==> src/rtl/alu_pkg.sv <==
// Shared definitions for the ALU result-select stage: widths, opcode map and
// the one-hot select layout used between the decoder and the output mux.
package alu_pkg;

  localparam int DATA_W  = 16;
  localparam int OP_W    = 4;
  localparam int NUM_OPS = 9;

  localparam logic [OP_W-1:0] OP_ADD  = 4'b0001;
  localparam logic [OP_W-1:0] OP_SUB  = 4'b0010;
  localparam logic [OP_W-1:0] OP_MULT = 4'b0011;
  localparam logic [OP_W-1:0] OP_OR   = 4'b0100;
  localparam logic [OP_W-1:0] OP_AND  = 4'b0101;
  localparam logic [OP_W-1:0] OP_XOR  = 4'b0110;
  localparam logic [OP_W-1:0] OP_RS   = 4'b0111;
  localparam logic [OP_W-1:0] OP_LS   = 4'b1000;
  localparam logic [OP_W-1:0] OP_RR   = 4'b1001;

  // Bit positions inside the one-hot select vector
  typedef enum int unsigned {
    SEL_ADD  = 0,
    SEL_SUB  = 1,
    SEL_MULT = 2,
    SEL_OR   = 3,
    SEL_AND  = 4,
    SEL_XOR  = 5,
    SEL_RS   = 6,
    SEL_LS   = 7,
    SEL_RR   = 8
  } sel_idx_e;

  typedef logic [NUM_OPS-1:0] sel_t;
  typedef logic [DATA_W-1:0]  data_t;

  typedef struct packed {
    data_t result;
    logic  zero;
    logic  negative;
    logic  illegal_op;
  } status_t;

  function automatic status_t make_status(input data_t value, input logic illegal);
    status_t s;
    s.result     = value;
    s.zero       = (value == '0);
    s.negative   = value[DATA_W-1];
    s.illegal_op = illegal;
    return s;
  endfunction

endpackage

==> src/rtl/op_decode.sv <==
// Combinational opcode decoder: produces a one-hot unit select plus an
// illegal flag for every opcode outside the map (select is then all zero).
module op_decode
  import alu_pkg::*;
(
  input  logic [OP_W-1:0] opcode,
  output sel_t            sel,
  output logic            illegal
);

  always_comb begin
    sel     = '0;
    illegal = 1'b0;
    case (opcode)
      OP_ADD:  sel[SEL_ADD]  = 1'b1;
      OP_SUB:  sel[SEL_SUB]  = 1'b1;
      OP_MULT: sel[SEL_MULT] = 1'b1;
      OP_OR:   sel[SEL_OR]   = 1'b1;
      OP_AND:  sel[SEL_AND]  = 1'b1;
      OP_XOR:  sel[SEL_XOR]  = 1'b1;
      OP_RS:   sel[SEL_RS]   = 1'b1;
      OP_LS:   sel[SEL_LS]   = 1'b1;
      OP_RR:   sel[SEL_RR]   = 1'b1;
      default: illegal       = 1'b1;
    endcase
  end

endmodule

==> src/rtl/operation_mux.sv <==
// Result-select stage: picks one of nine ALU unit results by opcode and
// registers it together with zero/negative/illegal status for writeback.
module operation_mux
  import alu_pkg::*;
(
  input  logic              clk,
  input  logic              reset,
  input  logic              in_valid,
  input  logic [DATA_W-1:0] ADD,
  input  logic [DATA_W-1:0] SUB,
  input  logic [DATA_W-1:0] MULT,
  input  logic [DATA_W-1:0] OR,
  input  logic [DATA_W-1:0] AND,
  input  logic [DATA_W-1:0] XOR,
  input  logic [DATA_W-1:0] RS,
  input  logic [DATA_W-1:0] LS,
  input  logic [DATA_W-1:0] RR,
  input  logic [OP_W-1:0]   opcode,
  output logic [DATA_W-1:0] result,
  output logic              out_valid,
  output logic              zero,
  output logic              negative,
  output logic              illegal_op
);

  sel_t    sel;
  logic    illegal;
  data_t   units [NUM_OPS];
  data_t   selected;
  status_t next_status;

  op_decode u_decode (
    .opcode  (opcode),
    .sel     (sel),
    .illegal (illegal)
  );

  always_comb begin
    units[SEL_ADD]  = ADD;
    units[SEL_SUB]  = SUB;
    units[SEL_MULT] = MULT;
    units[SEL_OR]   = OR;
    units[SEL_AND]  = AND;
    units[SEL_XOR]  = XOR;
    units[SEL_RS]   = RS;
    units[SEL_LS]   = LS;
    units[SEL_RR]   = RR;
  end

  // AND-OR mux: an all-zero select (illegal opcode) naturally yields 0
  always_comb begin
    selected = '0;
    for (int i = 0; i < NUM_OPS; i++) begin
      selected = selected | ({DATA_W{sel[i]}} & units[i]);
    end
  end

  assign next_status = make_status(selected, illegal);

  always_ff @(posedge clk) begin
    if (reset) begin
      result     <= '0;
      out_valid  <= 1'b0;
      zero       <= 1'b1;
      negative   <= 1'b0;
      illegal_op <= 1'b0;
    end else begin
      out_valid <= in_valid;
      if (in_valid) begin
        result     <= next_status.result;
        zero       <= next_status.zero;
        negative   <= next_status.negative;
        illegal_op <= next_status.illegal_op;
      end
    end
  end

endmodule

==> config.mk <==
export PLATFORM = asap7
export DESIGN_NAME = operation_mux
export DESIGN_NICKNAME = d
export VERILOG_FILES = /design/src/rtl/alu_pkg.sv /design/src/rtl/op_decode.sv /design/src/rtl/operation_mux.sv
export SDC_FILE = /design/constraint.sdc
export NUM_CORES = 1
export LEC_CHECK = 0
export BUFFER_PORTS_ARGS = -buffer_cell BUFx2_ASAP7_75t_R
export CAP_MARGIN = 20
export CORE_MARGIN = 1.5
export CORE_UTILIZATION = 41
export CORNER = WC
export DETAILED_ROUTE_END_ITERATION = 8
export PLACE_DENSITY = 0.82
export SYNTH_ARGS = -nofsm -noshare
export SYNTH_HDL_FRONTEND = slang
export SYNTH_HIERARCHICAL = 1
export SYNTH_MINIMUM_KEEP_SIZE = 0
export SYNTH_SLANG_ARGS = --single-unit
==> constraint.sdc <==
# times in ps, capacitances in fF
create_clock -name clk -period 450 [get_ports clk]
set_input_delay 45 -clock clk [delete_from_list [all_inputs] [get_ports clk]]
set_output_delay 45 -clock clk [all_outputs]
set_load 3 [all_outputs]
==> flow_summary.ini, run 1 <==
[outcome]
status = completed

[clock_tree]
worstSkewPairLatency_ps = 67
cts_setup_buffers = 0
cts.sinks = 19
cts.clk_slew.worst_paths_ps = 53
cts_resized = 0
numCtsBuffers = 3
cts-root-buf = BUFx2
holdBufCountCts = 0
htreeDepth = 1
tritoncts = built
clock_path_buffers = 2

[synth]
synth_area_um2 = 26.3
yosys_warnings = 33
yosysSeqAreaShare_pct = 21.0
yosysUniqueCellTypes = 25
syn_nets = 364
syn_avg_cell_area_um2 = 0.124
synth.ff_latch_count = 19
netlist_instances = 213

[final_layout]
multi_input_area_um2 = 17.0
regArea_um2 = 5.54
fillers = 353
mostFrequentLayoutCells = BUFx2, AO22x1, INVx1
layout_commonest_cell = BUFx2
num_antenna_cells = 0
finalNonFillerCells = 450
final_nets = 544
area_growth_pct = 56.1
drive_gt1_share_pct = 64.8

[global_route]
grt_pass1_wl_um = 1480
grt_pass1_vias = 2982
grt_start_max_net_pins = 20
grt.total_usage_pct = 9.40
overflow = 0

[place]
post-place-cells = 446
gp_congestion = 0.586
hpwl_um = 892
portBuffers = 170

[timing]
clock.fmax_mhz = 2560
rsz0062_at_grt = no
fin_crit_ps = 390
fin_crit_sh_pct = 86.7
skew_ps = 0
worst_slew_pin_slew_ps = 151
relSlewSlack_pct = 52.9
final_max_slew_viol_count = 0
setup_viol = 0
finalHoldViolCount = 0

[pwr]
p_total_uw = 124
p_comb_share_pct = 44.9
vdd_drop_max_mv = 0.826
pwr-share-seq_pct = 35.2
switchingPower_uw = 35.6
clkPwrFrac_pct = 19.8
leakage_nw = 493
p_per_area_mw_per_mm2 = 3020
intPower_uw = 87.9
p_sw_share_pct = 28.7

[critical_path]
worstSetupPathType = in -> reg
timing.rr.start = result[8]
worst-r2r-cell-count = 2
start_kind = primary input
end_kind = flip-flop
reg2reg_slack_ps = 274
cp_max_fo = 7
required_ps = 496
r2r_end = result[8]
worstPathArrival_ps = 437

[route]
drcViolationCount = 0
num_vias = 3076
detail-route-antenna-nets = 0
drtPass1Iterations = 4
wire_per_inst_um = 2.20
drt_iter0_drc = 61
via_per_inst = 6.84
routed_wl_um = 988

[die]
ios = 171
die_w_um = 11.0
dieHeight_um = 11.0
num_rows = 29
initial_core_util_pct = 42.1
die-area_um2 = 121
core_um2 = 62.6

[worst_hold_path]
min_path_cells = 5
hold_class = in -> reg
whs_endpoint = zero
min-delay-start = OR[6]

[run]
drv_cap = 0
flip-flops by register name, summed over array words and instances (netlist names):
| signal | flops |
|---|---|
| illegal_op | 1 |
| zero | 1 |
| out_valid | 1 |
| result | 16 |
how the worst max path moves through the flow:
stage / start / endpoint / slack [ps]
6_report: opcode[2] / zero / 60
3_5_place_dp: opcode[2] / zero / -13
5_1_grt: opcode[2] / zero / 51
2_1_floorplan: opcode[0] / zero / 44
3_3_place_gp: opcode[1] / zero / -11
4_1_cts: opcode[2] / zero / 62
cells in the mapped netlist:
master | number | area [µm²]
AND2x2 | 1 | 0.0875
AND3x1 | 5 | 0.437
AND4x2 | 4 | 0.467
AO21x1 | 1 | 0.0875
AO21x2 | 1 | 0.102
AO221x1 | 6 | 0.875
AO221x2 | 2 | 0.321
AO222x2 | 15 | 2.62
AO22x1 | 33 | 4.33
AOI221x1 | 8 | 1.63
BUFx2 | 22 | 1.60
BUFx3 | 4 | 0.350
BUFx4f | 1 | 0.117
BUFx6f | 4 | 0.583
DFFHQNx1 | 19 | 5.54
INVx1 | 24 | 1.05
INVx2 | 1 | 0.0583
NAND2x1 | 20 | 1.75
NOR2x1 | 1 | 0.0875
NOR2x2 | 1 | 0.146
OA211x2 | 17 | 1.98
OA21x2 | 2 | 0.204
OAI21x1 | 1 | 0.117
OR3x1 | 17 | 1.49
OR4x1 | 3 | 0.306
critical path, stage by stage:
cell     delay, ps
BUFx2           35
NOR2x2          28
AND3x1          46
AO22x1          48
AO221x1         48
OR3x1           54
OR4x1           64
OR3x1           47
OAI21x1         19
power by group through the flow:
stage | Combinational, mW | Sequential (mW) | Clock (mW)
final | 0.0557 | 0.0437 | 0.0246
after CTS | 0.0557 | 0.0437 | 0.0245
after global placement | 0.0552 | 0.0453 | 0
after floorplan | 0.0300 | 0.0452 | 0
after detailed placement | 0.0557 | 0.0453 | 0
after global routing | 0.0584 | 0.0439 | 0.0255
metrics by stage:
step           setup WS [ps]  setup TNS (ps)  instance area (µm²)  hold WS [ps]  util [%]
2_1_floorplan           44.2               0                 26.3          97.6         -
3_3_place_gp           -11.2           -15.0                 40.7           103      65.0
3_5_place_dp           -13.2           -40.3                 40.7           103      65.0
4_1_cts                 61.8               0                 41.1          47.9      65.7
5_1_grt                 50.6               0                 41.1          50.7      65.7
6_report                59.7               0                 41.1          47.0      65.7
cell families (layout without fill, tap and decap cells):
| kind of cell | Yosys count | count (layout) | share of synthesized area, % |
|---|---|---|---|
| flops | 19 | 19 | 21.0 |
| compound gates | 86 | 86 | 46.6 |
| simple gates | 52 | 52 | 18.1 |
| buf+inv | 56 | 235 | 14.3 |
layer usage:
layer	global-route usage (%)	wire [µm]
M2	16.8	301
M6	0	0
M5	5.77	105
M7	0	0
M3	16.4	389
M4	7.74	191
cell type report:
cell class,instances,share of cell area [%]
clock buffers,4,1.03
flip-flops and latches,19,13.5
repair buffers,206,37.2
well taps,58,4.11
multi-input cells,138,41.5
inverters,25,2.70
No activity file was read; power rests on OpenSTA's default activity.
==> run 2: changes to the inputs <==
==> constraint.sdc (replaced) <==
# times in ps, capacitances in fF
create_clock -name clk -period 380 [get_ports clk]
set_input_delay 38 -clock clk [delete_from_list [all_inputs] [get_ports clk]]
set_output_delay 38 -clock clk [all_outputs]
set_load 3 [all_outputs]
==> run 2 against run 1 <==
Die area unchanged. Highest routed layer unchanged. Clock-buffer cell count unchanged. Clock skew did not move. Sequential share of layout area is essentially flat. Critical path depth is the same. First-iteration DRC count is 1.6% higher.
==> flow_summary.ini, run 2 (synthesis results as in run 1) <==
[pwr]
vdd_drop_max_mv = 0.815
p_sw_share_pct = 30.0
p_comb_share_pct = 47.1
p_total_uw = 139
pwr-share-seq_pct = 37.2
switchingPower_uw = 41.7
clkPwrFrac_pct = 15.7
p_per_area_mw_per_mm2 = 3380
leakage_nw = 507
intPower_uw = 96.9

[route]
via_per_inst = 6.97
detail-route-antenna-nets = 0
wire_per_inst_um = 2.29
drt_iter0_drc = 62
num_vias = 3102
routed_wl_um = 1020
drtPass1Iterations = 5
drcViolationCount = 0

[place]
gp_congestion = 0.612
place_ws_ps = -68.6
hpwl_um = 914
place_area_um2 = 40.7
post-place-cells = 441
portBuffers = 170

[global_route]
grt_pass1_vias = 3056
grt_start_max_net_pins = 20
overflow = 0
top_usage_layer = M2
use_m3_pct = 16.0
use_m4_pct = 8.13
m2_usage_pct = 17.6
grt.total_usage_pct = 9.77
grt_pass1_wl_um = 1520

[clock_tree]
numCtsBuffers = 3
cts.clk_slew.worst_paths_ps = 49
worstSkewPairLatency_ps = 66
htreeDepth = 1
holdBufCountCts = 0
tritoncts = built
cts-root-buf = BUFx2
clock_path_buffers = 2
cts.sinks = 19

[die]
num_rows = 29
initial_core_util_pct = 42.1
die_w_um = 11.0
ios = 171
core_um2 = 62.6
die-area_um2 = 121
dieHeight_um = 11.0

[timing]
finalWorstSetupSlack_ps = 5.60
skew_ps = 0
clock.fmax_mhz = 2670
final_max_slew_viol_count = 0
finalHoldViolCount = 0
setup_viol = 0
relSlewSlack_pct = 51.4
fin_crit_sh_pct = 98.5
fin_crit_ps = 374
rsz0062_at_grt = no
worst_slew_pin_slew_ps = 156

[worst_hold_path]
hold_class = in -> reg

[final_layout]
largest_register = result
largest_register_ffs = 16
layout_commonest_cell = BUFx2
regArea_um2 = 5.54
num_antenna_cells = 0
drive_gt1_share_pct = 66.1
final_core_util_pct = 65.7
mostFrequentLayoutCells = BUFx2, AO22x1, INVx1
area_growth_pct = 56.1
finalNonFillerCells = 445
final_nets = 539
fillers = 374
multi_input_area_um2 = 17.4
stdcell_area_um2 = 41.1

[critical_path]
start_kind = primary input
end_kind = flip-flop
required_ps = 425
worstPathArrival_ps = 419
cp_max_fo = 6
worstSetupPathType = in -> reg

[outcome]
status = completed

[run]
drv_cap = 0
==> run 2: changes by cell type in the layout (fill, tap and decap cells not counted), moves of 2 or more <==
| cell | change |
|---|---|
| AND3x1 | -5 |
| AND3x2 | +3 |
| AND3x4 | +2 |
| BUFx2 | -11 |
| BUFx3 | +6 |
==> run 2: worst max-delay path, cell delays in order <==
cell and delay [ps]:
BUFx2 37, INVx2 24, AND3x4 50, BUFx6f 31, AO222x2 61, OR3x1 49, OR4x1 60, OR3x1 48
OAI21x1 18
==> run 2: through the flow <==
stage / hold slack [ps] / TNS, ps
after floorplan: 93.5 / -1.82
final: 42.2 / 0
after global placement: 101 / -461
after global routing: 44.1 / 0
after CTS: 42.1 / 0
after detailed placement: 100 / -521
==> run 2: power by group through the flow <==
stage	clock network (mW)	logic [mW]	registers, mW
2_1_floorplan	0	0.0358	0.0535
3_3_place_gp	0	0.0644	0.0536
3_5_place_dp	0	0.0650	0.0537
4_1_cts	0.0221	0.0651	0.0518
5_1_grt	0.0234	0.0685	0.0519
6_report	0.0219	0.0655	0.0518
==> run 2: layout make-up <==
| cell class | instances | share of cell area [%] |
|---|---|---|
| Clock buffer | 4 | 0.709 |
| Inverter | 25 | 2.73 |
| Timing Repair Buffer | 201 | 36.7 |
| Sequential cell | 19 | 13.5 |
| Multi-Input combinational cell | 138 | 42.3 |
| Tap cell | 58 | 4.11 |
==> run 2: path summary, 6_finish.rpt <==
check / from / endpoint / slack, ps / cells past startpoint
setup / recovery: opcode[3] / zero / 6 / 9
hold reg to reg: zero / zero / 101 / 2
hold / removal: MULT[4] / zero / 42 / 5
setup reg to reg: result[11] / result[11] / 203 / 2
==> run 2: repair_timing <==
item / in CTS / in global routing
setup buffers: 0 / 0
gates resized for setup: 0 / 6
setup endpoints to repair: 0 / 5
==> run 2: per-layer routing <==
layer	part of all wire, %	vias to the layer above	wire [µm]
M1	-	1179	-
M2	30	1503	305
M3	38	323	386
M4	20	97	201
M5	12	0	125
M6	0	0	0
M7	0	-	0
==> run 3: changes to the inputs <==
--- a/config.mk
+++ b/config.mk
@@ -5,13 +5,15 @@
 export SDC_FILE = /design/constraint.sdc
 export NUM_CORES = 1
 export LEC_CHECK = 0
+export ABC_AREA = 1
 export BUFFER_PORTS_ARGS = -buffer_cell BUFx2_ASAP7_75t_R
 export CAP_MARGIN = 20
+export CORE_ASPECT_RATIO = 1.1
 export CORE_MARGIN = 1.5
-export CORE_UTILIZATION = 41
+export CORE_UTILIZATION = 47
 export CORNER = WC
 export DETAILED_ROUTE_END_ITERATION = 8
-export PLACE_DENSITY = 0.82
+export PLACE_DENSITY = 0.84
 export SYNTH_ARGS = -nofsm -noshare
 export SYNTH_HDL_FRONTEND = slang
 export SYNTH_HIERARCHICAL = 1
==> run 3 against run 2 <==
Final cell count is 22% higher. Die area is 18% higher. Register-to-register slack worse by 9 ps. Worst hold slack worse by 20 ps. Routed wire length is 14% higher. Synthesized area is 43% higher. Fmax is 19% higher. Clock skew stayed put. Critical path type unchanged. Critical endpoint unchanged. Highest routed layer unchanged.
==> flow_summary.ini, run 3 <==
[synth]
async_flop_share_pct = 0
yosys.area_share.simple_pct = 46.0
synth_area_leader_cell = NAND2x1
synth_compound_area_share_pct = 25.4
yosysUniqueCellTypes = 27
yosysSeqAreaShare_pct = 14.7
syn_avg_cell_area_um2 = 0.131
syn_nets = 438
synth_xor_area_share_pct = 0
synth_area_um2 = 37.6
yosysMostFrequentCell = NAND2x1
synth_comb_area_leader = simple AND/OR/NAND/NOR gates
synth.ff_latch_count = 19
synth_ff_type = DFFHQNx1
synthAdderAreaFrac_pct = 0
synth_top_area_share_pct = 15.8
yosys_warnings = 33
netlist_instances = 287
synth.area.top_cells = NAND2x1, DFFHQNx1, AOI22x1
ys_top_cells_by_count = NAND2x1, AOI22x1, INVx1, NAND2x2, DFFHQNx1

[clock_tree]
cts-root-buf = BUFx2
worstSkewPairLatency_ps = 69
tritoncts = built
numCtsBuffers = 3
cts_setup_buffers = 0
cts_resized = 0
clock_path_buffers = 2
cts.sinks = 19
cts.clk_slew.worst_paths_ps = 50
htreeDepth = 1
holdBufCountCts = 1

[worst_hold_path]
hold_class = in -> reg
min_path_cells = 3
min-delay-start = in_valid
whs_endpoint = result[4]

[place]
hpwl_um = 1020
portBuffers = 170
gp_congestion = 0.579

[die]
core_um2 = 77.8
initial_core_util_pct = 48.4
die-area_um2 = 143
die_w_um = 11.5
dieHeight_um = 12.4
num_rows = 34
ios = 171

[timing]
tns_ps = 0
final_max_slew_viol_count = 0
worst_slew_pin_slew_ps = 119
skew_ps = 0
fin_crit_sh_pct = 83.1
finalHoldViolCount = 0
fin_crit_ps = 316
rsz0062_at_grt = no
clock.fmax_mhz = 3170
setup_viol = 0
relSlewSlack_pct = 62.7

[critical_path]
worst-r2r-cell-count = 3
crit_family = simple AND/OR/NAND/NOR gates
start_kind = primary input
r2r_end = illegal_op
end_kind = flip-flop
reg2reg_slack_ps = 194
worstSetupPathType = in -> reg
worstPathCellList = BUFx2, INVx4, NOR2x2, AND3x2, AOI22x1, NAND2x2, NOR2x2, NAND2x1, NOR2x1, NAND2x1, OAI21x1
cp_max_fo = 16
cp_slowest_stage_delay_ps = 90
crit_slowest_cell = AND3x2
worstPathArrival_ps = 384
required_ps = 448
timing.rr.start = illegal_op
cp_num_buf_inv = 2

[route]
drtPass1Iterations = 4
via_per_inst = 6.46
wire_per_inst_um = 2.14
detail-route-antenna-nets = 0
num_vias = 3499
routed_wl_um = 1160
drt_iter0_drc = 77
drcViolationCount = 0

[final_layout]
area_growth_pct = 37.2
largest_register = result
final_nets = 626
drive_gt1_share_pct = 53.2
num_antenna_cells = 0
largest_register_ffs = 16
mostFrequentLayoutCells = BUFx2, NAND2x1, AOI22x1
layout_commonest_cell = BUFx2

[run]
drv_cap = 0

[global_route]
grt.total_usage_pct = 9.59
grt_pass1_wl_um = 1750
grt_start_max_net_pins = 19
overflow = 0
grt_pass1_vias = 3540

[outcome]
status = completed

[pwr]
p_total_uw = 155
vdd_drop_max_mv = 0.998
leakage_nw = 605
p_per_area_mw_per_mm2 = 3000
run 3: changes by cell type after synthesis, moves of 17 or more:
cell / change
NAND2x1: +48
BUFx2: -17
OA211x2: -17
AOI21x1: +17
OR3x1: -17
NAND2x2: +20
NAND3x1: +18
AO22x1: -22
AOI22x1: +29
run 3: per-stage QoR:
step | hold WS (ps) | setup slack, ps | util [%] | instances | area [µm²]
after detailed placement | 79.4 | -12.0 | 65.9 | 537 | 51.3
after global placement | 79.1 | -4.17 | 65.9 | 537 | 51.3
after CTS | 22.6 | 65.4 | 66.3 | 542 | 51.6
after global routing | 21.8 | 53.0 | 66.3 | 542 | 51.6
final | 22.0 | 64.2 | 66.3 | 542 | 51.6
after floorplan | 55.4 | 30.0 | - | 287 | 37.6
run 3: cells by family after synthesis:
kind of cell | after synthesis
AOI/OAI and AO/OA | 77
buffers and inverters | 48
DFF | 19
and+or+nand+nor | 143
run 3: where the power goes:
part | internal [mW] | total [mW] | switching (mW) | leakage [nW]
Combinational | 0.0397 | 0.0803 | 0.0401 | 548
Clock | 0.00835 | 0.0226 | 0.0143 | 3.77
Sequential | 0.0502 | 0.0520 | 0.00173 | 53.7
run 3: final cells by class:
cell class | count | area, µm²
clock buffers | 4 | 0.292
fillers | 424 | 26.2
inverters | 25 | 1.20
multi-input cells | 220 | 26.9
flip-flops and latches | 19 | 5.54
well taps | 68 | 1.98
repair buffers | 206 | 15.8
run 3: worst max path at each step:
stage / start / to / slack, ps / cells past startpoint
6_report: opcode[2] / zero / 64 / 11
5_1_grt: opcode[2] / zero / 53 / 11
4_1_cts: opcode[2] / zero / 65 / 11
3_5_place_dp: opcode[2] / zero / -12 / 11
3_3_place_gp: opcode[2] / zero / -4 / 11
2_1_floorplan: opcode[1] / zero / 30 / 12
run 3: routing by layer:
metal	up-vias	GRT usage [%]	wire [µm]
M1	1348	-	-
M2	1752	19.5	382
M3	294	16.5	453
M4	105	4.28	155
M5	0	7.55	168
M6	0	0	0
M7	-	0	0
run 3: tightest hold or removal path: cells and delay by family:
family,cells,cell delay (ps)
AO/OA/AOI/OAI,1,20
buffers and inverters,2,60
